This run uses the IHP SG13G2 PDK with a modified .lib file. The gates' delay, capacitance and power values were changed, so the results differ from those of the original IHP SG13G2. The other PDK files (.lef, .gds, wire RC) are unchanged.

File: config.mk
export PLATFORM = ihp-sg13g2
export DESIGN_NAME = reg_file_param
export DESIGN_NICKNAME = d
export VERILOG_FILES = /design/src/rtl/reg_pkg.sv /design/src/rtl/reg_read_port.sv /design/src/rtl/reg_file_param.sv
export SDC_FILE = /design/constraint.sdc
export NUM_CORES = 1
export LEC_CHECK = 0
export ABC_AREA = 1
export CAP_MARGIN = 20
export CORE_AREA = 20 20 267 270
export DETAILED_ROUTE_END_ITERATION = 8
export DIE_AREA = 0 0 287 290
export DONT_BUFFER_PORTS = 1
export GPL_ROUTABILITY_DRIVEN = 0
export LIB_FILES = /design/modified/sg13g2_stdcell_typ_1p20V_25C.lib
export PLACE_DENSITY_LB_ADDON = 0.15
export SLEW_MARGIN = 20
export SYNTH_ARGS = -nofsm -noshare
export SYNTH_HDL_FRONTEND = slang
export SYNTH_SLANG_ARGS = --single-unit
export TNS_END_PERCENT = 20
File: constraint.sdc
create_clock -name clk -period 15.7 [get_ports clk]
set_clock_uncertainty 0.2 [all_clocks]
set_input_delay 0.785 -clock clk [delete_from_list [all_inputs] [get_ports clk]]
set_output_delay 0.785 -clock clk [all_outputs]
set_load 0.005 [all_outputs]
File: src/rtl/reg_pkg.sv
// reg_pkg: shared defaults, named register indices and the byte-lane merge helper.
package reg_pkg;

    localparam int DEF_WIDTH = 16;
    localparam int DEF_DEPTH = 16;

    localparam int LOOP_REG  = 0;
    localparam int STEP_REG  = 1;
    localparam int PU_REG    = 13;
    localparam int SP_REG    = 14;
    localparam int PC_REG    = 15;

    localparam int LOOP_INIT = 10;

    // Widest register the merge helper handles; callers zero-extend into it.
    localparam int MAX_WIDTH = 256;
    localparam int MAX_LANES = MAX_WIDTH / 8;

    function automatic logic [MAX_WIDTH-1:0] byte_merge(
        input logic [MAX_WIDTH-1:0] old_v,
        input logic [MAX_WIDTH-1:0] new_v,
        input logic [MAX_LANES-1:0] be
    );
        logic [MAX_WIDTH-1:0] r;
        r = old_v;
        for (int i = 0; i < MAX_LANES; i++)
            r[8*i +: 8] = be[i] ? new_v[8*i +: 8] : old_v[8*i +: 8];
        return r;
    endfunction

endpackage

File: src/rtl/reg_read_port.sv
// reg_read_port: registered read port selecting from the next-state register array.
module reg_read_port #(
    parameter int WIDTH = 16,
    parameter int DEPTH = 16,
    parameter int AW    = 4
) (
    input  logic             clk,
    input  logic             rst,
    input  logic [AW-1:0]    addr,
    input  logic [WIDTH-1:0] next_regs [DEPTH],
    output logic [WIDTH-1:0] rdata
);
    import reg_pkg::*;

    logic [WIDTH-1:0] rdata_d, rdata_q;

    // Address decode doubles as the range check: unmatched addresses read as zero.
    always_comb begin
        rdata_d = '0;
        for (int i = 0; i < DEPTH; i++)
            rdata_d = (addr == AW'(i)) ? next_regs[i] : rdata_d;
    end

    // Output register, cleared immediately on reset.
    always_ff @(posedge clk or posedge rst) begin
        if (rst) rdata_q <= '0;
        else     rdata_q <= rdata_d;
    end

    assign rdata = rdata_q;

endmodule

File: src/rtl/reg_file_param.sv
// reg_file_param: parametrised register file with byte-lane writes, loop counter and auto-increment PC.
module reg_file_param #(
    parameter int WIDTH     = reg_pkg::DEF_WIDTH,
    parameter int DEPTH     = reg_pkg::DEF_DEPTH,
    parameter int AW        = $clog2(DEPTH),
    parameter int LOOP_REG  = reg_pkg::LOOP_REG,
    parameter int LOOP_INIT = reg_pkg::LOOP_INIT,
    parameter int PC_REG    = DEPTH - 1,
    parameter int PC_STEP   = 1
) (
    input  logic               clk,
    input  logic               rst,
    input  logic [AW-1:0]      A1,
    input  logic [AW-1:0]      A2,
    input  logic [AW-1:0]      A3,
    input  logic               regWrite,
    input  logic [WIDTH/8-1:0] BE3,
    input  logic [WIDTH-1:0]   WD3,
    input  logic               loopDec,
    input  logic               pcInc,
    output logic [WIDTH-1:0]   RD1,
    output logic [WIDTH-1:0]   RD2,
    output logic [WIDTH-1:0]   pcOut,
    output logic               loopZero,
    output logic               loopDone
);
    import reg_pkg::*;

    localparam logic [WIDTH-1:0] LOOP_RST = WIDTH'(LOOP_INIT);
    localparam logic [WIDTH-1:0] PC_INC   = WIDTH'(PC_STEP);
    localparam logic [WIDTH-1:0] ONE      = WIDTH'(1);

    if (WIDTH % 8 != 0 || WIDTH < 8 || WIDTH > MAX_WIDTH) begin : g_bad_width
        $error("reg_file_param: WIDTH must be a multiple of 8 between 8 and %0d", MAX_WIDTH);
    end
    if (DEPTH < 2 || DEPTH > 256) begin : g_bad_depth
        $error("reg_file_param: DEPTH must be within 2..256");
    end
    if (AW != $clog2(DEPTH)) begin : g_bad_aw
        $error("reg_file_param: AW is derived from DEPTH and must not be overridden");
    end
    if (LOOP_REG < 0 || LOOP_REG >= DEPTH || PC_REG < 0 || PC_REG >= DEPTH) begin : g_bad_index
        $error("reg_file_param: LOOP_REG and PC_REG must index existing registers");
    end
    if (LOOP_REG == PC_REG) begin : g_shared_index
        $warning("reg_file_param: LOOP_REG equals PC_REG; loop counter behaviour takes precedence");
    end

    logic [WIDTH-1:0] regs_q [DEPTH];
    logic [WIDTH-1:0] regs_d [DEPTH];
    logic             loop_done_d, loop_done_q;
    logic             wr_any;

    // A write with no lanes enabled is treated as no write at all, so it does not mask loop/PC updates.
    assign wr_any = regWrite && (BE3 != '0);

    // Next state per register: write beats loop decrement beats PC increment beats hold.
    always_comb begin
        loop_done_d = 1'b0;
        for (int i = 0; i < DEPTH; i++) begin
            regs_d[i] = regs_q[i];
            if (wr_any && A3 == AW'(i))
                regs_d[i] = WIDTH'(byte_merge(MAX_WIDTH'(regs_q[i]), MAX_WIDTH'(WD3), MAX_LANES'(BE3)));
            else if (i == LOOP_REG && loopDec) begin
                regs_d[i]   = (regs_q[i] == '0) ? regs_q[i] : regs_q[i] - ONE;
                loop_done_d = (regs_q[i] == ONE);
            end
            else if (i == PC_REG && pcInc)
                regs_d[i] = regs_q[i] + PC_INC;
        end
    end

    // Register array and done pulse; only the loop counter has a non-zero reset value.
    always_ff @(posedge clk or posedge rst) begin
        if (rst) begin
            for (int i = 0; i < DEPTH; i++)
                regs_q[i] <= (i == LOOP_REG) ? LOOP_RST : '0;
            loop_done_q <= 1'b0;
        end else begin
            for (int i = 0; i < DEPTH; i++)
                regs_q[i] <= regs_d[i];
            loop_done_q <= loop_done_d;
        end
    end

    assign pcOut    = regs_q[PC_REG];
    assign loopZero = (regs_q[LOOP_REG] == '0);
    assign loopDone = loop_done_q;

    reg_read_port #(.WIDTH(WIDTH), .DEPTH(DEPTH), .AW(AW)) u_rd1 (
        .clk       (clk),
        .rst       (rst),
        .addr      (A1),
        .next_regs (regs_d),
        .rdata     (RD1)
    );

    reg_read_port #(.WIDTH(WIDTH), .DEPTH(DEPTH), .AW(AW)) u_rd2 (
        .clk       (clk),
        .rst       (rst),
        .addr      (A2),
        .next_regs (regs_d),
        .rdata     (RD2)
    );

endmodule
File: ihp-sg13g2_excerpts/config.mk
# From ihp-sg13g2/config.mk (excerpt)
# The design's config.mk overrides what is set with ?=.
export DONT_USE_CELLS += \
sg13g2_lgcp_1 \
sg13g2_sighold \
sg13g2_slgcp_1 \
sg13g2_dfrbp_2
export MIN_ROUTING_LAYER    ?= Metal2
export MAX_ROUTING_LAYER    ?= Metal5
File: ihp-sg13g2_excerpts/tech.lef
# From ihp-sg13g2/lef/sg13g2_tech.lef (excerpt)
LAYER Metal1
  TYPE ROUTING ;
  DIRECTION HORIZONTAL ;
  PITCH 0.42 ;
  WIDTH 0.16 ;
END Metal1
LAYER Metal2
  TYPE ROUTING ;
  DIRECTION VERTICAL ;
  PITCH 0.48 ;
  WIDTH 0.20 ;
END Metal2
LAYER Metal3
  TYPE ROUTING ;
  DIRECTION HORIZONTAL ;
  PITCH 0.42 ;
  WIDTH 0.20 ;
END Metal3
LAYER Metal4
  TYPE ROUTING ;
  DIRECTION VERTICAL ;
  PITCH 0.48 ;
  WIDTH 0.20 ;
END Metal4
LAYER Metal5
  TYPE ROUTING ;
  DIRECTION HORIZONTAL ;
  PITCH 0.42 ;
  WIDTH 0.20 ;
END Metal5
# From ihp-sg13g2/lef/sg13g2_stdcell.lef (excerpt)
SITE CoreSite
  CLASS CORE ;
  SIZE 0.48 BY 3.78 ;
END CoreSite
File: ihp-sg13g2_excerpts/setRC.tcl
# From ihp-sg13g2/setRC.tcl (excerpt)
# Resistance in kohm and capacitance in pF, per um of wire. Final timing uses extracted values instead.
set_layer_rc -layer Metal2 -resistance 2.53519E-03 -capacitance 1.69121E-04
set_layer_rc -layer Metal3 -resistance 1.54329E-03 -capacitance 1.82832E-04
set_layer_rc -layer Metal4 -resistance 6.31424E-04 -capacitance 1.66454E-04
set_layer_rc -layer Metal5 -resistance 6.84051E-04 -capacitance 8.57431E-05
set_wire_rc -signal -resistance 2.07259E-03 -capacitance 1.73072E-04
set_wire_rc -clock -resistance 2.48603E-03 -capacitance 1.44812E-04
File: ihp-sg13g2_excerpts/modified/cells.lib
/* Modified .lib (not the original IHP SG13G2 values) */
/* Excerpt of the modified library that the flow read. Cells: for some kinds of gate, the type with
   the most instances after synthesis of the first run. It also covers part of the worst setup path
   after layout of the first run. Delay tables are given for some arcs of that path, cut to the rows
   and columns near its slews and loads. Where several tables fit an arc's edges, the slowest sets
   its delay; tables that set no delay on this path are left out. Further tables are examples, with
   their first few index points only. Other cells, attributes and tables are omitted. */
/* /design/modified/sg13g2_stdcell_typ_1p20V_25C.lib (modified) */
library (sg13g2_stdcell_typ_1p20V_25C) {
  delay_model : table_lookup;
  capacitive_load_unit (1,pf);
  leakage_power_unit : "1pW";
  time_unit : "1ns";
  voltage_unit : "1V";
  input_threshold_pct_fall : 50;
  input_threshold_pct_rise : 50;
  nom_voltage : 1.2;
  output_threshold_pct_fall : 50;
  output_threshold_pct_rise : 50;
  slew_lower_threshold_pct_fall : 20;
  slew_lower_threshold_pct_rise : 20;
  slew_upper_threshold_pct_fall : 80;
  slew_upper_threshold_pct_rise : 80;
  power_lut_template (POWER_7x7ds1) {
    variable_1 : input_transition_time;
    variable_2 : total_output_net_capacitance;
  }
  lu_table_template (TIMING_DELAY_7x7ds1) {
    variable_1 : input_net_transition;
    variable_2 : total_output_net_capacitance;
  }
  power_lut_template (passive_POWER_7x1ds1) {
    variable_1 : input_transition_time;
  }
  cell (sg13g2_a21oi_1) {
    area : 9.072;
    cell_leakage_power : 88.1473;
    pin (Y) {
      direction : "output";
      function : "!((A1*A2)+B1)";
      max_capacitance : 0.3;
      timing () {
        related_pin : "B1";
        timing_sense : negative_unate;
        timing_type : combinational;
        when : "(A1 * !A2)";
        cell_rise (TIMING_DELAY_7x7ds1) {
          index_1 ("0.0186, 0.0966");
          index_2 ("0.0234, 0.039");
          values ( \
            "0.218795, 0.330206", \
            "0.262136, 0.373852" \
          );
        }
      }
    }
    pin (A1) {
      direction : "input";
      capacitance : 0.00382768;
    }
    pin (A2) {
      direction : "input";
      capacitance : 0.00387285;
    }
    pin (B1) {
      direction : "input";
      capacitance : 0.00365543;
    }
  }
  cell (sg13g2_and2_1) {
    area : 9.072;
    cell_leakage_power : 107.336;
    pin (X) {
      direction : "output";
      function : "(A*B)";
      max_capacitance : 0.3;
      timing () {
        related_pin : "A";
        timing_sense : positive_unate;
        timing_type : combinational;
        cell_rise (TIMING_DELAY_7x7ds1) {
          index_1 ("0.0186, 0.0966, 0.174, 0.3294");
          index_2 ("0.001, 0.0234");
          values ( \
            "0.0662975, 0.135082", \
            "0.0984872, 0.168245", \
            "0.119611, 0.190195", \
            "0.149466, 0.222967" \
          );
        }
      }
    }
    pin (A) {
      direction : "input";
      capacitance : 0.00320363;
    }
    pin (B) {
      direction : "input";
      capacitance : 0.00319551;
    }
  }
  cell (sg13g2_buf_1) {
    area : 7.2576;
    cell_leakage_power : 52.9522;
    pin (X) {
      direction : "output";
      function : "A";
      max_capacitance : 0.3;
      timing () {
        related_pin : "A";
        timing_sense : positive_unate;
        timing_type : combinational;
        cell_rise (TIMING_DELAY_7x7ds1) {
          index_1 ("0.0186, 0.0966, 0.174");
          index_2 ("0.001, 0.0234");
          values ( \
            "0.0377727, 0.0876394", \
            "0.0630605, 0.113413", \
            "0.0788789, 0.129792" \
          );
        }
      }
    }
    pin (A) {
      direction : "input";
      capacitance : 0.00205968;
    }
  }
  cell (sg13g2_dfrbpq_1) {
    area : 48.9888;
    cell_leakage_power : 331.835;
    pin (Q) {
      direction : "output";
      function : "IQ";
      max_capacitance : 0.3;
      timing () {
        related_pin : "CLK";
        timing_sense : non_unate;
        timing_type : rising_edge;
        cell_rise (TIMING_DELAY_7x7ds1) {
          index_1 ("0.0186, 0.0966");
          index_2 ("0.001, 0.0234, 0.039");
          values ( \
            "0.182885, 0.259221, 0.3099", \
            "0.226843, 0.303851, 0.354667" \
          );
        }
      }
    }
    pin (CLK) {
      direction : "input";
      capacitance : 0.00268659;
      internal_power () {
        rise_power (passive_POWER_7x1ds1) {
          index_1 ("0.0186, 0.0966");
          values ( \
            "0.00773276, 0.00746235" \
          );
        }
      }
    }
    pin (D) {
      direction : "input";
      capacitance : 0.00137703;
    }
    pin (RESET_B) {
      direction : "input";
      capacitance : 0.00493406;
    }
    ff (IQ,IQN) {
      clear : "RESET_B'";
      clocked_on : "CLK";
      next_state : "D";
    }
  }
  cell (sg13g2_inv_1) {
    area : 5.4432;
    cell_leakage_power : 49.7725;
    pin (Y) {
      direction : "output";
      function : "!(A)";
      max_capacitance : 0.3;
      timing () {
        related_pin : "A";
        timing_sense : negative_unate;
        timing_type : combinational;
        cell_fall (TIMING_DELAY_7x7ds1) {
          index_1 ("0.0186, 0.0966, 0.174");
          index_2 ("0.001, 0.0234");
          values ( \
            "0.0176966, 0.0642119", \
            "0.0353189, 0.104886", \
            "0.0448621, 0.135187" \
          );
        }
      }
    }
    pin (A) {
      direction : "input";
      capacitance : 0.00283878;
    }
  }
  cell (sg13g2_mux2_1) {
    area : 18.144;
    cell_leakage_power : 115.779;
    pin (X) {
      direction : "output";
      function : "(!S*A0)+(S*A1)";
      max_capacitance : 0.3;
      timing () {
        related_pin : "A0";
        timing_sense : positive_unate;
        timing_type : combinational;
        cell_rise (TIMING_DELAY_7x7ds1) {
          index_1 ("0.0186, 0.0966");
          index_2 ("0.001, 0.0234");
          values ( \
            "0.0707639, 0.134018", \
            "0.102573, 0.166126" \
          );
        }
      }
    }
    pin (A0) {
      direction : "input";
      capacitance : 0.00325324;
    }
    pin (A1) {
      direction : "input";
      capacitance : 0.00337499;
    }
    pin (S) {
      direction : "input";
      capacitance : 0.00590886;
    }
  }
  cell (sg13g2_nand2_1) {
    area : 7.2576;
    cell_leakage_power : 61.7467;
    pin (Y) {
      direction : "output";
      function : "!(A*B)";
      max_capacitance : 0.3;
      internal_power () {
        related_pin : "B";
        rise_power (POWER_7x7ds1) {
          index_1 ("0.0186, 0.0966");
          index_2 ("0.001, 0.0234");
          values ( \
            "0.0012468, 0.0013411", \
            "0.00114929, 0.00125409" \
          );
        }
      }
    }
    pin (A) {
      direction : "input";
      capacitance : 0.00303023;
    }
    pin (B) {
      direction : "input";
      capacitance : 0.00312703;
    }
  }
  cell (sg13g2_nand2_2) {
    area : 10.8864;
    pin (Y) {
      direction : "output";
      function : "!(A*B)";
      max_capacitance : 0.6;
      timing () {
        related_pin : "A";
        timing_sense : negative_unate;
        timing_type : combinational;
        cell_fall (TIMING_DELAY_7x7ds1) {
          index_1 ("0.174, 0.3294");
          index_2 ("0.001, 0.0468");
          values ( \
            "0.061064, 0.207901", \
            "0.0770989, 0.265041" \
          );
        }
      }
    }
    pin (A) {
      direction : "input";
      capacitance : 0.0058712;
    }
    pin (B) {
      direction : "input";
      capacitance : 0.00599879;
    }
  }
  cell (sg13g2_nor2_1) {
    area : 7.2576;
    cell_leakage_power : 45.6079;
    pin (Y) {
      direction : "output";
      function : "!(A+B)";
      max_capacitance : 0.3;
      timing () {
        related_pin : "B";
        timing_sense : negative_unate;
        timing_type : combinational;
        cell_rise (TIMING_DELAY_7x7ds1) {
          index_1 ("0.0186, 0.0966");
          index_2 ("0.039, 0.0648");
          values ( \
            "0.239919, 0.37775", \
            "0.272844, 0.411207" \
          );
        }
      }
      internal_power () {
        related_pin : "B";
        rise_power (POWER_7x7ds1) {
          index_1 ("0.0186, 0.0966, 0.174");
          index_2 ("0.001, 0.0234");
          values ( \
            "0.00249055, 0.00295639", \
            "0.00239755, 0.00267397", \
            "0.00256935, 0.00264931" \
          );
        }
      }
    }
    pin (A) {
      direction : "input";
      capacitance : 0.00270621;
    }
    pin (B) {
      direction : "input";
      capacitance : 0.00259796;
    }
  }
  cell (sg13g2_o21ai_1) {
    area : 9.072;
    cell_leakage_power : 55.7216;
    pin (Y) {
      direction : "output";
      function : "!((A1+A2)*B1)";
      max_capacitance : 0.3;
      timing () {
        related_pin : "A2";
        timing_sense : negative_unate;
        timing_type : combinational;
        cell_fall (TIMING_DELAY_7x7ds1) {
          index_1 ("0.174, 0.3294");
          index_2 ("0.001, 0.0234, 0.039");
          values ( \
            "0.0684969, 0.179863, 0.241833", \
            "0.0821746, 0.22223, 0.29166" \
          );
        }
      }
    }
    pin (A1) {
      direction : "input";
      capacitance : 0.00337155;
    }
    pin (A2) {
      direction : "input";
      capacitance : 0.0033406;
    }
    pin (B1) {
      direction : "input";
      capacitance : 0.00320963;
    }
  }
  cell (sg13g2_or2_1) {
    area : 9.072;
    cell_leakage_power : 51.7028;
    pin (X) {
      direction : "output";
      function : "(A+B)";
      max_capacitance : 0.3;
      timing () {
        related_pin : "A";
        timing_sense : positive_unate;
        timing_type : combinational;
        cell_rise (TIMING_DELAY_7x7ds1) {
          index_1 ("0.0186, 0.0966");
          index_2 ("0.001, 0.0234");
          values ( \
            "0.062567, 0.135799", \
            "0.103819, 0.177631" \
          );
        }
      }
    }
    pin (A) {
      direction : "input";
      capacitance : 0.00281437;
    }
    pin (B) {
      direction : "input";
      capacitance : 0.00261872;
    }
  }
  cell (sg13g2_xnor2_1) {
    area : 14.5152;
    cell_leakage_power : 155.814;
    pin (Y) {
      direction : "output";
      function : "!(A^B)";
      max_capacitance : 0.3;
      timing () {
        related_pin : "A";
        timing_sense : non_unate;
        timing_type : combinational;
        cell_rise (TIMING_DELAY_7x7ds1) {
          index_1 ("0.0186, 0.0966");
          index_2 ("0.001, 0.0234, 0.039");
          values ( \
            "0.0533082, 0.182687, 0.27082", \
            "0.080299, 0.214211, 0.302701" \
          );
        }
      }
    }
    pin (A) {
      direction : "input";
      capacitance : 0.0062964;
    }
    pin (B) {
      direction : "input";
      capacitance : 0.00569891;
    }
  }
}
The following results are with the modified .lib, not the original.
## After elaboration in Yosys (flattened, before gate mapping)

Cells that the tools add are included.

- Input port bits: 35
- Output and inout port bits: 50
- Bits in registers: 289
- Word-level logic and storage cells: 174

- Multiplexer cells: 85
- Reductions and logical operators: 22
- Add/subtract/negate cells: 2
- Eq/ne operators: 46

Operators with widths:

| cell | number |
|---|---|
| $mux W16 | 51 |
| $mux W8 | 32 |
| $eq A4 B4 Y1 const B | 24 |
| $eq A4 B3 Y1 const B | 12 |
| $eq A4 B2 Y1 const B | 6 |
| $logic_and A1 B1 Y1 | 17 |
| $add A16 B1 Y16 const B | 1 |
| $eq A16 B1 Y1 const B | 1 |
| $logic_not A16 Y1 | 1 |
| $sub A16 B1 Y16 const B | 1 |
| $eq A4 B1 Y1 const B | 3 |
| $logic_not A4 Y1 | 3 |
| $mux W1 | 2 |
| $reduce_bool A2 Y1 | 1 |

## Longest topological paths before layout

Gate-level depths: netlist of the first run.

- Depth in word-level cells: 20
- Mapped depth: 17
- Mapped depth without buffers: 14

## By module

Synthesis of the first run repeated with hierarchy kept, for this count alone.

- Cell total of the unflattened synthesis: 2447
- Area, all modules: 33531.9 sq um

Modules (own cells, without submodules):

| module | times used | area an instance (sq um) | seq. area each (sq um) | cells each |
|---|---|---|---|---|
| reg_file_param | 1 | 19953.0 | 12590.1 | 1127 |
| reg_read_port | 2 | 6789.5 | 783.8 | 660 |

## Least setup slack after synthesis of the first run

No wires, ideal clock.

- Path kind: input-to-reg
- Start point: in BE3[1]
- End point: reg u_rd2.rdata_q[4], in the netlist u_rd2.rdata[4]
- Library setup time: 0.151 ns
- Slack: 13.392 ns
- Stages on the path: 15
- Data arrival time: 1.957 ns
- Data required time: 15.349 ns
- Cells stage by stage: buf_2 nor2_1 nor3_1 nand2_2 nor2_1 buf_2 nand2_1 buf_2 inv_1 nor2b_1 a21oi_1 o21ai_1 nor4_1 and2_1 nand3_1

- Cells in the longest elaborated chain, start to end: 20
- Elaborated cells between the ends (all ways): 50
- Those cells by class: mux: 32; reduce/logical: 18

Ends and longest elaborated chain:

| what | line | text |
|---|---|---|
| start, declared | reg_file_param.sv:17 | `input logic [WIDTH/8-1:0] BE3,` |
| $reduce_bool A2 Y1 * | reg_file_param.sv:55 | `assign wr_any = regWrite && (BE3 != '0);` |
| $logic_and A1 B1 Y1 * | reg_file_param.sv:55 |  |
| $logic_and A1 B1 Y1 | reg_file_param.sv:62 | `if (wr_any && A3 == AW'(i))` |
| $mux W16 | reg_file_param.sv:62 |  |
| $mux W16 (15 in a row) | reg_read_port.sv:21 | `rdata_d = (addr == AW'(i)) ? next_regs[i] : rdata_d;` |
| $mux W16 * | reg_read_port.sv:21 |  |
| named net u_rd2.rdata_d[4] | reg_read_port.sv:15 | `logic [WIDTH-1:0] rdata_d, rdata_q;` |
| end signal, assigned | reg_read_port.sv:27 | `else rdata_q <= rdata_d;` |
| end, declared | reg_read_port.sv:15 |  |

Mark *: on every way through the listed nets, which the timed path passes. The rest lies on a longest branch.

## Worst setup path in the final report of the first run

- Start point: in regWrite
- End point: reg u_rd2.rdata_q[4], in the netlist u_rd2.rdata[4]

- Cells in the longest elaborated chain, start to end: 19
- Elaborated cells between the ends (all ways): 49
- Those cells by class: mux: 32; reduce/logical: 17

Ends and longest elaborated chain:

| what | line | text |
|---|---|---|
| start, declared | reg_file_param.sv:16 | `input logic regWrite,` |
| $logic_and A1 B1 Y1 * | reg_file_param.sv:55 |  |
| $logic_and A1 B1 Y1 | reg_file_param.sv:62 |  |
| $mux W16 | reg_file_param.sv:62 |  |
| $mux W16 (15 in a row) | reg_read_port.sv:21 |  |
| $mux W16 * | reg_read_port.sv:21 |  |
| named net u_rd2.rdata_d[4] | reg_read_port.sv:15 |  |

Marked as above.

## Use of the excerpt's cells after synthesis of the first run

Instances and area:

| library cell | number | area (sq um) |
|---|---|---|
| nand2_1 | 402 | 2917.6 |
| inv_1 | 302 | 1643.8 |
| dfrbpq_1 | 289 | 14157.8 |
| nor2_1 | 241 | 1749.1 |
| a21oi_1 | 166 | 1506.0 |
| o21ai_1 | 121 | 1097.7 |
| buf_1 | 108 | 783.8 |
| mux2_1 | 9 | 163.3 |
| and2_1 | 9 | 81.6 |
| nand2_2 | 8 | 87.1 |
| xnor2_1 | 5 | 72.6 |
| or2_1 | 1 | 9.1 |
| other types (20) | 448 | 4590.7 |
| total | 2109 | 28860.1 |

## Worst setup path after layout of the first run, arc by arc

With extracted wires. A load is pins plus wire; the timer also models wire resistance, so a delay can differ from the table's value at that load.

- Path kind: input-to-reg
- Input arrival: 0.7850 ns

Arcs:

| library cell | timing arc | transitions | wire delay to the input (ns) | slew at the input (ns) | load (pF) | cell delay (ns) | arrival at the output (ns) |
|---|---|---|---|---|---|---|---|
| inv_1 | A to Y | rise to fall | 0.0001 | 0.0002 | 0.0100 | 0.0300 | 0.8151 |
| nor3_1 | B to Y | fall to rise | 0.0002 | 0.0288 | 0.0166 | 0.1985 | 1.0137 |
| nand2_2 | A to Y | rise to fall | 0.0002 | 0.2198 | 0.0151 | 0.1146 | 1.1286 |
| nor2_1 | B to Y | fall to rise | 0.0002 | 0.0865 | 0.0621 | 0.3916 | 1.5204 |
| nand2_1 | A to Y | rise to fall | 0.0006 | 0.4798 | 0.0686 | 0.5386 | 2.0597 |
| inv_1 | A to Y | fall to rise | 0.0026 | 0.4536 | 0.0315 | 0.2493 | 2.3115 |
| nor2b_1 | A to Y | rise to fall | 0.0006 | 0.1966 | 0.0038 | 0.0650 | 2.3771 |
| a21oi_1 | B1 to Y | fall to rise | 0.0000 | 0.0457 | 0.0249 | 0.2445 | 2.6216 |
| o21ai_1 | A2 to Y | rise to fall | 0.0006 | 0.2811 | 0.0060 | 0.1074 | 2.7297 |
| nor4_1 | B to Y | fall to rise | 0.0001 | 0.0687 | 0.0037 | 0.1481 | 2.8779 |
| and2_1 | A to X | rise to rise | 0.0000 | 0.1198 | 0.0046 | 0.1161 | 2.9940 |
| nand3_1 | A to Y | rise to fall | 0.0000 | 0.0349 | 0.0044 | 0.0707 | 3.0648 |

- Data arrival time: 3.0648 ns
- Data required time: 15.5604 ns
- Slack: 12.4956 ns

The following results are with the modified .lib, not the original.
==> results.txt, run 1 <==
The global-route wire length before repair came out at 125000 um. In this run the power density over the cells is 60.0 nW/um^2. The die footprint came out at 83200 um^2. Setup slack on the critical path of the routed design comes to 12.50 ns. The cell that appears most often on the critical path is sg13g2_inv_1.

The total power draw came out at 1.83 mW. The total of hold buffers inserted after clock tree synthesis came out at 0. The max-fanout violation count came out at 0. The biggest cell delay along the critical path came out at 0.54 ns. The worst-case setup slack after placement came out at 12.39 ns.

After detailed placement, the design holds a cell count of 2086. The total area of sequential cells is 14200 um^2. Along the worst path, the maximum fanout reaches 7. The post-CTS setup-driven buffer insertion count came out at 0. The detailed router placed 15482 vias in this run. The net switching power came out at 457 uW. The layer flagged by global routing as most heavily used is Metal2. The final standard cell area without fillers came out at 30600 um^2. The count of endpoints failing setup in the final report is 0. For this block, the routed nets add up to 90300 um of wire. The Metal4 track demand over resource in global routing is 1.31%. The number of nets in the final layout is 2169. The endpoint of the lowest-slack register-to-register path is u_rd1.rdata[15]$_DFF_PP0_. The post-detailed-route wirelength per cell came out at 42.2 um. The count of final hold-check violations is 0. The cell leakage power is 1280 nW. The x dimension of the die came out at 287 um. The buffer levels on the longest clock path came out at 3. The area of the core is 60600 um^2. The number of pins with negative max-slew slack in the final report is 0. The count of input and output buffers is 0. The post-synthesis sequential area ratio came out at 49.1%. The peak ir drop on the vdd network is 0.901 mV.

The final clock period utilization by the worst path is 20.4%. The share of total power dissipated in combinational logic is 14.4%. Global routing used 13.9% of the available tracks across all layers. The multi-input logic area is 11700 um^2. The initial antenna violation count is 0. The count of standard-cell rows is 65. The worst hold path terminates at regs_q[235]$_DFF_PP0_. The number of cells on the worst hold path came out at 2. The tightest hold margin came out at 0.153 ns.

The post-route setup TNS came out at 0 ns. Of all cell types, the one taking the most synthesized area is sg13g2_dfrbpq_1. The transition at the pin with the smallest max-transition slack came out at 0.723 ns.

Internal power comes to 1.38 mW. The number of max-capacitance violations reported came out at 0. The antenna violation net count after detailed routing is 0. The final standard cell utilization of the core is 50.4%. The synthesized netlist occupies a cell area of 28900 um^2. For this run, the number of Yosys warnings is 1. The signal on the critical path passes through inv_1 -> nor3_1 -> nand2_2 -> nor2_1 -> nand2_1 -> inv_1 -> nor2b_1 -> a21oi_1 -> o21ai_1 -> nor4_1 -> and2_1 -> nand3_1. The number of global-route vias before repair is 14558. The worst setup path is captured at a register.

The remaining design rule violation count came out at 0. Of the total power, the clock network draws 37.7%. The register bit total from synthesis came out at 289.

Setup repair after global routing left no endpoint under its margin. The standard cell area after detailed placement is 28500 um^2. The startpoint identified for the worst hold timing path is regs_q[235]$_DFF_PP0_.

The critical path data arrival time came out at 3.06 ns. The relative max-transition margin came out at 71.2%. The I/O pin count is 85.

The count of H-tree levels built during CTS is 3. For flop-to-flop paths, the worst setup slack is 13.09 ns. The largest individual stage delay along the critical path comes from the cell sg13g2_nand2_1. The fraction of power consumed by sequential logic came out at 47.9%. The number of antenna cells inserted is 0. The initial DRC count came out at 1507. The timing-limited maximum frequency came out at 0.312 GHz. The clock tree root driver cell is sg13g2_buf_8. The synthesis-to-finish area growth is 5.89%. Once the floorplan was initialized, standard cells occupied 47.6% of the core. The post-layout instance count excluding filler cells is 2137. The Metal2 global-route usage came out at 30.0%. The total overflow left after global routing is 0. The fraction of final layout cells sized beyond drive strength 1 came out at 3.98%.

The mean area per synthesized cell came out at 13.7 um^2. The number of cells upsized or downsized after cts came out at 0. Sorting the synthesized cells by area gives the leading types as sg13g2_dfrbpq_1 (49%), sg13g2_nand2_1 (10%), sg13g2_nor2_1 (6.1%).

Clock tree synthesis inserted a total of 46 buffers. The startpoint identified for the worst register-to-register timing path is pcOut[0]$_DFF_PP0_. The count of unique library cells instantiated by Yosys came out at 32. The maximum number of pins on one net before global-route repair is 16. The Metal3 track demand over resource is 24.7%. The fraction of synthesized cell area taken by the top area cell type is 49.1%.

The total half-perimeter wirelength after legalization and detailed placement is 69500 um. The minimum clock period came out at 3.20 ns. The latest clock arrival within the worst-skew pair is 0.22 ns. The setup path with the least slack is of type input port to register. The tightest min-delay check is of the register to register type. The flow ran to the end, and the final reports show no timing, DRC or antenna violations. The number of cells on the worst reg-to-reg path came out at 12. The iteration count of the initial detailed-routing pass is 5. The floorplan die height came out at 290 um. Across the placement rows, the number of tap cells is 0. The layout filler cell count is 3577. After detailed routing, the number of vias per cell comes to 7.24. The endpoint required time on the critical path came out at 15.56 ns. The number of cells produced by synthesis is 2109. The number of clock sinks is 289. The synthesized net count came out at 2144. STA classifies the critical path startpoint as an input port. After clock tree synthesis, the clock-pin slew on the worst setup and hold paths is 0.02 ns. The switching power as a share of total power is 24.9%. TritonCTS built the clock tree.
## layer usage
layer | wire [um] | up-vias
Metal1 | - | 7005
Metal2 | 37500 | 7439
Metal3 | 43900 | 965
Metal4 | 8120 | 73
Metal5 | 829 | -
## logic make-up (layout without fill, tap and decap cells)
| group | count (synthesis) | in the layout | synth area share (%) |
|---|---|---|---|
| AOI/OAI and AO/OA | 381 | 381 | 12.6 |
| xor gates and xnor gates | 7 | 7 | 0.352 |
| buffers and inverters | 467 | 495 | 10.6 |
| DFF | 289 | 289 | 49.1 |
| muxes | 9 | 9 | 0.566 |
| and+or+nand+nor | 956 | 956 | 26.8 |
## Yosys cell counts, drive strengths merged
cell and number:
dfrbpq 289, nand4 56, buf 151, nand3b 3
nor2b 111, nand2 410, nor2 250, xnor2 5
mux2 9, inv 315, nand3 48, nor4 20
nor3 38, a22oi 88, a21oi 166, xor2 2
o21ai 121, dlygate4sd2 1, a221oi 6, nand2b 4
and3 6, and2 9, or2 1
## power groups by stage
stage	Clock, mW	Sequential [mW]	Combinational, mW
floorplan	0	0.868	0.191
finish	0.691	0.878	0.264
global placement	0	0.882	0.250
detailed placement	0	0.884	0.253
CTS	0.687	0.880	0.255
global route	0.714	0.889	0.288
## registers in the layout, indices dropped and copies added, names as in the netlist
register     cells
regs_q         240
loopDone         1
u_rd2.rdata     16
u_rd1.rdata     16
pcOut           16
## worst max-delay path: cells and delay by family
kind                   cells  cell delay [ns]
AOI/OAI and AO/OA          2             0.35
buffers and inverters      2             0.28
and+or+nand+nor            8             1.65
## cell type report
class,instances,area share (%)
flip-flops and latches,289,46.3
clock inverters,1,0.0178
inverters,315,5.69
multi-input cells,1353,38.1
repair buffers,129,3.06
clock buffers,50,6.78
## placed cells by master (no fill, tap or decap), types with 20 or more instances in the layout
cell type,n
sg13g2_nand2_1,402
sg13g2_nand3_1,48
sg13g2_nor2b_1,110
sg13g2_nor2_1,241
sg13g2_a21oi_1,166
sg13g2_a22oi_1,88
sg13g2_buf_16,41
sg13g2_o21ai_1,121
sg13g2_nor3_1,34
sg13g2_buf_1,129
sg13g2_dfrbpq_1,289
sg13g2_inv_1,303
sg13g2_nor4_1,20
sg13g2_nand4_1,56
## worst max path at each step
stage	slack, ns	depth (start not counted)	startpoint	to
floorplan	10.14	1	rst	loopDone$_DFF_PP0_
global placement	12.39	12	BE3[0]	u_rd2.rdata[4]$_DFF_PP0_
detailed placement	12.39	12	BE3[0]	u_rd2.rdata[4]$_DFF_PP0_
CTS	12.63	12	BE3[0]	u_rd2.rdata[4]$_DFF_PP0_
global route	12.42	12	BE3[0]	u_rd1.rdata[12]$_DFF_PP0_
finish	12.50	12	regWrite	u_rd2.rdata[4]$_DFF_PP0_
(Power assumes the default switching activity.)
==> run 2, diff against run 1 <==
clock period = 3 ns   (was 15.7 ns; I/O delays follow)
The following results are with the modified .lib, not the original.
==> results.txt, run 2 (synthesized netlist as in run 1, its figures left out) <==
The run finished with clean final reports. The standard cell area after detailed placement came out at 28700 um^2 (+0.83%). The total half-perimeter wirelength after legalization and detailed placement was 70600 um (+1.5%). The worst register-to-register path ends at u_rd1.rdata[15]$_DFF_PP0_. The count of input and output buffers is 0 (unchanged). The synthesis-to-finish area growth is 8.05%. The tap cell instance count came out at 0 (unchanged). The post-route setup TNS came to 0 ns (unchanged). The Metal4 track demand over resource in global routing came to 1.39% (+0.082 points). The layout filler cell count is 3565 (-0.34%). The maximum number of pins on one net before global-route repair is 15 (-1). The number of pins with negative max-slew slack in the final report is 0 (unchanged). Setup repair after global routing left no endpoint under its margin. The count of final hold-check violations was 0 (unchanged). The Metal2 global-route usage is 30.7% (+0.69 points).

The register with the most flip-flops is regs_q. The register-to-register setup slack came to 0.53 ns (-12.56 ns). The number of clock sinks came to 289 (unchanged). The max-fanout violation count is 0 (unchanged). The global-route wire length before repair came out at 127000 um (+1.5%). The number of flip-flops in the largest register is 240 (unchanged).

The startpoint type of the worst setup path is a register. The type of the most critical hold path is input port to register. The minimum clock period came out at 2.47 ns.

The initial antenna violation count came out at 0 (unchanged). The count of endpoints failing setup in the final report is 0 (unchanged). The overall via count from detail_route was 15651 (+1.1%). The area of the core came out at 60600 um^2 (unchanged). The total power per unit cell area was 310 nW/um^2 (+420%). The remaining design rule violation count is 0 (unchanged).

The number of cells on the worst hold path is 4 (+2). The number of buffers added by the clock tree synthesis step came out at 46 (unchanged). The source of the worst hold timing path is BE3[0]. The startpoint of the worst register-to-register path is pcOut[0]$_DFF_PP0_. The Metal3 track demand over resource was 25.0% (+0.31 points). The post-detailed-route wirelength per cell is 41.9 um (-0.89%). TritonCTS built the clock tree.

The number of nets in the final layout came out at 2227 (+2.7%). The worst setup path is captured at a register. The clock-pin slew on the worst setup and hold paths is 0.02 ns (about the same). The global route total overflow was 0 (unchanged). The starting utilization of the core area is 47.6% (unchanged). The initial DRC count came out at 1602 (+6.3%). The antenna violation net count after detailed routing is 0 (unchanged). The die footprint is 83200 um^2 (unchanged). The fraction of final layout cells sized beyond drive strength 1 came to 4.24% (+0.26 points). In the layout the commonest cells are sg13g2_nand2_1 (402), sg13g2_inv_1 (302), sg13g2_dfrbpq_1 (289).

The count of H-tree levels built during CTS is 3 (unchanged). The critical path data arrival time came out at 2.35 ns (-0.71 ns). The critical path is of the register to register type. The number of global-route vias before repair came to 14781 (+1.5%). Leaving out fill and tap cells, the most frequent cell in the layout is sg13g2_nand2_1. Tracing the worst setup path back leads to its startpoint at pcOut[0]$_DFF_PP0_. The relative max-transition margin was 73.2% (+2.0 points). Derived from the worst setup path, the maximum achievable clock frequency is 0.405 GHz. The latest clock arrival within the worst-skew pair came out at 0.23 ns (about the same). The number of cells on the worst reg-to-reg path came to 13 (+1). The overall global routing resource usage came out at 14.2% (+0.26 points).

The detailed-route wire length is 91900 um (+1.8%). The peak ir drop on the vdd network is 10.0 mV (+1000%). The peak fanout along the critical path came out at 5 (-2). The final clock period utilization by the worst path came out at 82.4%. The buffer levels on the longest clock path is 3 (unchanged). After global routing, the most crowded layer is Metal2. The endpoint required time on the critical path is 2.87 ns (-12.69 ns).

The transition at the pin with the smallest max-transition slack is 0.673 ns (-0.0503 ns). The final standard cell area without fillers is 31200 um^2 (+2.0%). The number of antenna cells inserted is 0 (unchanged).

The via density per instance was 7.13 (-1.6%). The number of max-capacitance violations reported is 0 (unchanged). The I/O pin count came out at 85 (unchanged). The iteration count of the initial detailed-routing pass is 5 (unchanged). The cell leakage power is 1260 nW (-1.8%).

For hold timing, the worst endpoint is pcOut[1]$_DFF_PP0_. The count of standard-cell rows came to 65 (unchanged). The cell sitting at the root of the clock tree is a sg13g2_buf_8. The x dimension of the die came out at 287 um (unchanged). The floorplan die height came out at 290 um (unchanged).
[run 2: routing by layer]
metal,part of all wire [%],up-vias,wire length (um)
Metal1,-,7146,-
Metal2,41,7519,38100
Metal3,48,907,44500
Metal4,9.2,79,8420
Metal5,0.93,-,852
[run 2: critical path: stages (launching register included)]
cell and delay (ns):
sg13g2_dfrbpq_1 0.27, sg13g2_nand2_2 0.12, sg13g2_nor3_2 0.19, sg13g2_nand3_1 0.23, sg13g2_nor3_2 0.21, sg13g2_nand3_1 0.25
sg13g2_nor3_2 0.16, sg13g2_nand2_1 0.14, sg13g2_nor3_2 0.11, sg13g2_nor2_1 0.06, sg13g2_nor2_1 0.10, sg13g2_nor2b_1 0.06
sg13g2_nor2b_2 0.14, sg13g2_o21ai_1 0.08
[run 2: how the worst max path moves through the flow]
stage	cells past startpoint	endpoint
2_1_floorplan	1	loopDone$_DFF_PP0_
3_3_place_gp	13	u_rd1.rdata[13]$_DFF_PP0_
3_5_place_dp	13	u_rd1.rdata[13]$_DFF_PP0_
4_1_cts	13	u_rd1.rdata[15]$_DFF_PP0_
5_1_grt	13	u_rd1.rdata[15]$_DFF_PP0_
6_report	13	u_rd1.rdata[15]$_DFF_PP0_
[run 2: cell type report]
type | instances | area (um^2) | area share (%)
repair buffers | 187 | 1560 | 4.99
inverters | 315 | 1740 | 5.58
flip-flops and latches | 289 | 14200 | 45.4
clock inverters | 1 | 5.44 | 0.0175
multi-input cells | 1353 | 11700 | 37.4
clock buffers | 50 | 2070 | 6.64
[run 2: power by group]
part / switching (mW) / internal [mW]
Sequential: 0.246 / 4.36
Clock: 1.18 / 2.45
Combinational: 1.01 / 0.417
Total: 2.44 / 7.22
[run 2: what timing repair did]
| action | 4_1_cts | 5_1_grt |
|---|---|---|
| setup buffers | 0 | 0 |
| hold buffers | 20 | 0 |
| resized for setup | 0 | 0 |
| hold endpoints to repair | 122 | 0 |
[run 2: stage by stage]
| stage | power (mW) | cells | setup slack (ns) | utilization (%) | hold slack [ns] |
|---|---|---|---|---|---|
| 6_report | 9.66 | 2195 | 0.529 | 51.4 | 0.0173 |
| 4_1_cts | 9.59 | 2187 | 0.553 | 51.3 | 0.00481 |
| 2_1_floorplan | 5.51 | 2109 | 0.211 | - | 0.116 |
| 3_3_place_gp | 5.93 | 2116 | 0.607 | 47.4 | 0.0757 |
| 3_5_place_dp | 5.96 | 2116 | 0.579 | 47.4 | 0.0780 |
| 5_1_grt | 9.95 | 2195 | 0.291 | 51.4 | 0.0298 |
==> run 3, diff against run 2 <==
clock period = 2 ns   (was 3 ns; I/O delays follow)
The following results are with the modified .lib, not the original.
==> results.txt, run 3 (synthesized netlist as in run 1, its figures left out) <==
The flow ran to the end, and the final reports show no timing, DRC or antenna violations. STA classifies the critical path endpoint as a register. The clock tree root driver cell is sg13g2_buf_8. The tap cell instance count came to 0 (unchanged). The number of cells on the worst hold path came out at 3 (-1). The initial DRC count came out at 1409 (-12%).

The startpoint identified for the worst hold timing path is BE3[0]. The area of the core came out at 60600 um^2 (unchanged). The I/O pin count came out at 85 (unchanged). The relative max-transition margin is 85.0% (+12 points). The synthesis-to-finish area growth came out at 12.8%. The TritonCTS clock tree is done. The register with the most flip-flops in the final layout is regs_q.

The detailed-route wire length was 94100 um (+2.4%). The worst setup path is launched from a register. The multi-input logic area came out at 11700 um^2 (+0.65%).

The endpoint required time on the critical path came to 1.82 ns (-1.05 ns). The minimum clock period came out at 1.97 ns (-0.502 ns). The peak ir drop on the vdd network is 18.9 mV (+89%).

The initial antenna violation count is 0 (unchanged). The post-route setup TNS came out at 0 ns (unchanged). The source of the critical timing path is pcOut[0]$_DFF_PP0_.

The die footprint is 83200 um^2 (unchanged). The min-delay analysis places its worst path in the category input port to register. The transition at the pin with the smallest max-transition slack is 0.376 ns (-0.297 ns). The global route total overflow is 0 (unchanged).

The clock-pin slew on the worst setup and hold paths is 0.02 ns (about the same). Setup repair after global routing could not meet its margin everywhere. The total power draw came out at 14.6 mW (+51%). The worst setup slack after layout came out at 0.0306 ns (-0.498 ns). The x dimension of the die is 287 um (unchanged).

The number of global-route vias before repair is 15412 (+4.3%). The iteration count of the initial detailed-routing pass is 5 (unchanged). The total power per unit cell area came out at 449 nW/um^2 (+45%). The number of clock sinks is 289 (unchanged).

The final standard cell utilization of the core was 53.7% (+2.3 points). The count of endpoints failing setup in the final report is 0 (unchanged). The antenna violation net count after detailed routing came out at 0 (unchanged).

The critical path data arrival time came out at 1.79 ns (-0.56 ns). The post-detailed-route wirelength per cell came out at 40.2 um (-4.0%). The count of standard-cell rows came out at 65 (unchanged).

The layout filler cell count came to 3470 (-2.7%). The worst-case setup slack after placement came out at -0.0496 ns (-0.629 ns). The floorplan die height was 290 um (unchanged). The cell leakage power is 1220 nW (-3.4%). The overall global routing resource usage came out at 14.4% (+0.20 points). The remaining design rule violation count is 0 (unchanged). In this run the critical register-to-register path is launched from pcOut[0]$_DFF_PP0_. The buffer levels on the longest clock path was 3 (unchanged). The number of flip-flops in the largest register is 240 (unchanged). The number of max-capacitance violations reported is 0 (unchanged).

The fraction of final layout cells sized beyond drive strength 1 was 6.88% (+2.6 points). The critical path in this run is classified as register to register. The starting utilization of the core area came to 47.6% (unchanged). The count of H-tree levels built during CTS came to 3 (unchanged). The count of input and output buffers is 0 (unchanged). The library cell used most frequently in the layout, excluding fill and tap cells, is sg13g2_nand2_1. The number of nets in the final layout was 2373 (+6.6%).

The timing-limited maximum frequency is 0.508 GHz (+25%). The global-route wire length before repair is 130000 um (+1.9%). The peak fanout along the critical path is 4 (-1). The library cells used most frequently in the layout, excluding fill and tap cells, are sg13g2_nand2_1 (393), sg13g2_inv_1 (302), sg13g2_dfrbpq_1 (289). The latest clock arrival within the worst-skew pair came out at 0.23 ns (about the same). The total area of sequential cells is 14200 um^2 (unchanged). The tightest hold margin is 0.0212 ns (+0.00389 ns). The final clock period utilization by the worst path is 98.5% (+16 points). The count of final hold-check violations is 0 (unchanged). The max-fanout violation count came to 0 (unchanged).

The total half-perimeter wirelength after legalization and detailed placement came to 73000 um (+3.4%). The number of cells on the worst reg-to-reg path is 12 (-1). The maximum number of pins on one net before global-route repair came out at 16 (+1). The number of buffers added by the clock tree synthesis step came out at 46 (unchanged). The number of pins with negative max-slew slack in the final report was 0 (unchanged). The via density per instance came out at 6.99 (-2.0%).

The number of antenna cells inserted came to 0 (unchanged). The overall via count from detail_route is 16356 (+4.5%).
-- run 3: changes by cell type in the layout (fill, tap and decap cells not counted), moves of 3 or more --
cell / before / now
sg13g2_buf_4: 1 / 8
sg13g2_buf_8: 9 / 15
sg13g2_nand2_2: 8 / 17
sg13g2_buf_1: 160 / 253
sg13g2_nor2_1: 241 / 238
sg13g2_nand2_1: 402 / 393
sg13g2_nor3_2: 4 / 7
sg13g2_nor2_2: 9 / 12
sg13g2_buf_2: 6 / 44
sg13g2_nor3_1: 34 / 31
-- run 3: where the power goes --
group          switching, mW  internal (mW)
clock                   1.78           3.68
combinational           1.58          0.732
sequential             0.320           6.53
total                   3.68           10.9
-- run 3: timing repair --
action                                  CTS  global route
hold buffers                             22             0
setup buffers                             0             5
hold endpoints to repair                157             0
endpoints found under the setup margin    0            15
gates resized for setup                   0            17
-- run 3: cell type report --
class | count | share of cell area [%]
Inverter | 315 | 5.35
Clock inverter | 1 | 0.0167
Sequential cell | 289 | 43.5
Clock buffer | 50 | 6.36
Multi-Input combinational cell | 1353 | 36.0
Timing Repair Buffer | 333 | 8.76
-- run 3: worst paths after layout --
path / to / slack (ns)
max in group asynchronous: u_rd1.rdata[10]$_DFF_PP0_ / 0.77
worst min register to register: regs_q[66]$_DFF_PP0_ / 0.15
min in group asynchronous: regs_q[28]$_DFF_PP0_ / 0.19
worst min-delay path: regs_q[66]$_DFF_PP0_ / 0.02
worst max register to register: u_rd2.rdata[15]$_DFF_PP0_ / 0.03
worst max-delay path: u_rd2.rdata[15]$_DFF_PP0_ / 0.03
-- run 3: worst max-delay path, cell delays in order (launching register included) --
cell and delay, ns:
sg13g2_dfrbpq_1 0.21, sg13g2_nand2_2 0.07, sg13g2_nor3_2 0.11, sg13g2_nand3_1 0.13, sg13g2_nor3_2 0.14, sg13g2_nand3_1 0.14
sg13g2_nor3_2 0.17, sg13g2_nand3_1 0.18, sg13g2_nor3_2 0.09, sg13g2_nor2_1 0.06, sg13g2_nor2b_1 0.07, sg13g2_nor2b_2 0.05
sg13g2_o21ai_1 0.16
-- run 3: stage by stage --
| stage | area [um^2] | cells |
|---|---|---|
| after floorplan | 28900 | 2109 |
| after global placement | 29900 | 2254 |
| after detailed placement | 29900 | 2254 |
| after CTS | 32400 | 2327 |
| after global routing | 32600 | 2341 |
| final | 32600 | 2341 |
-- run 3: layer usage --
metal	share of wire, %	wire length (um)	GRT usage (%)	vias to the layer above
Metal2	42	39300	31.6	7836
Metal3	47	44600	25.1	1023
Metal4	9.5	8900	1.21	88
Metal5	1.3	1200	0.317	-
Metal1	-	-	-	7409
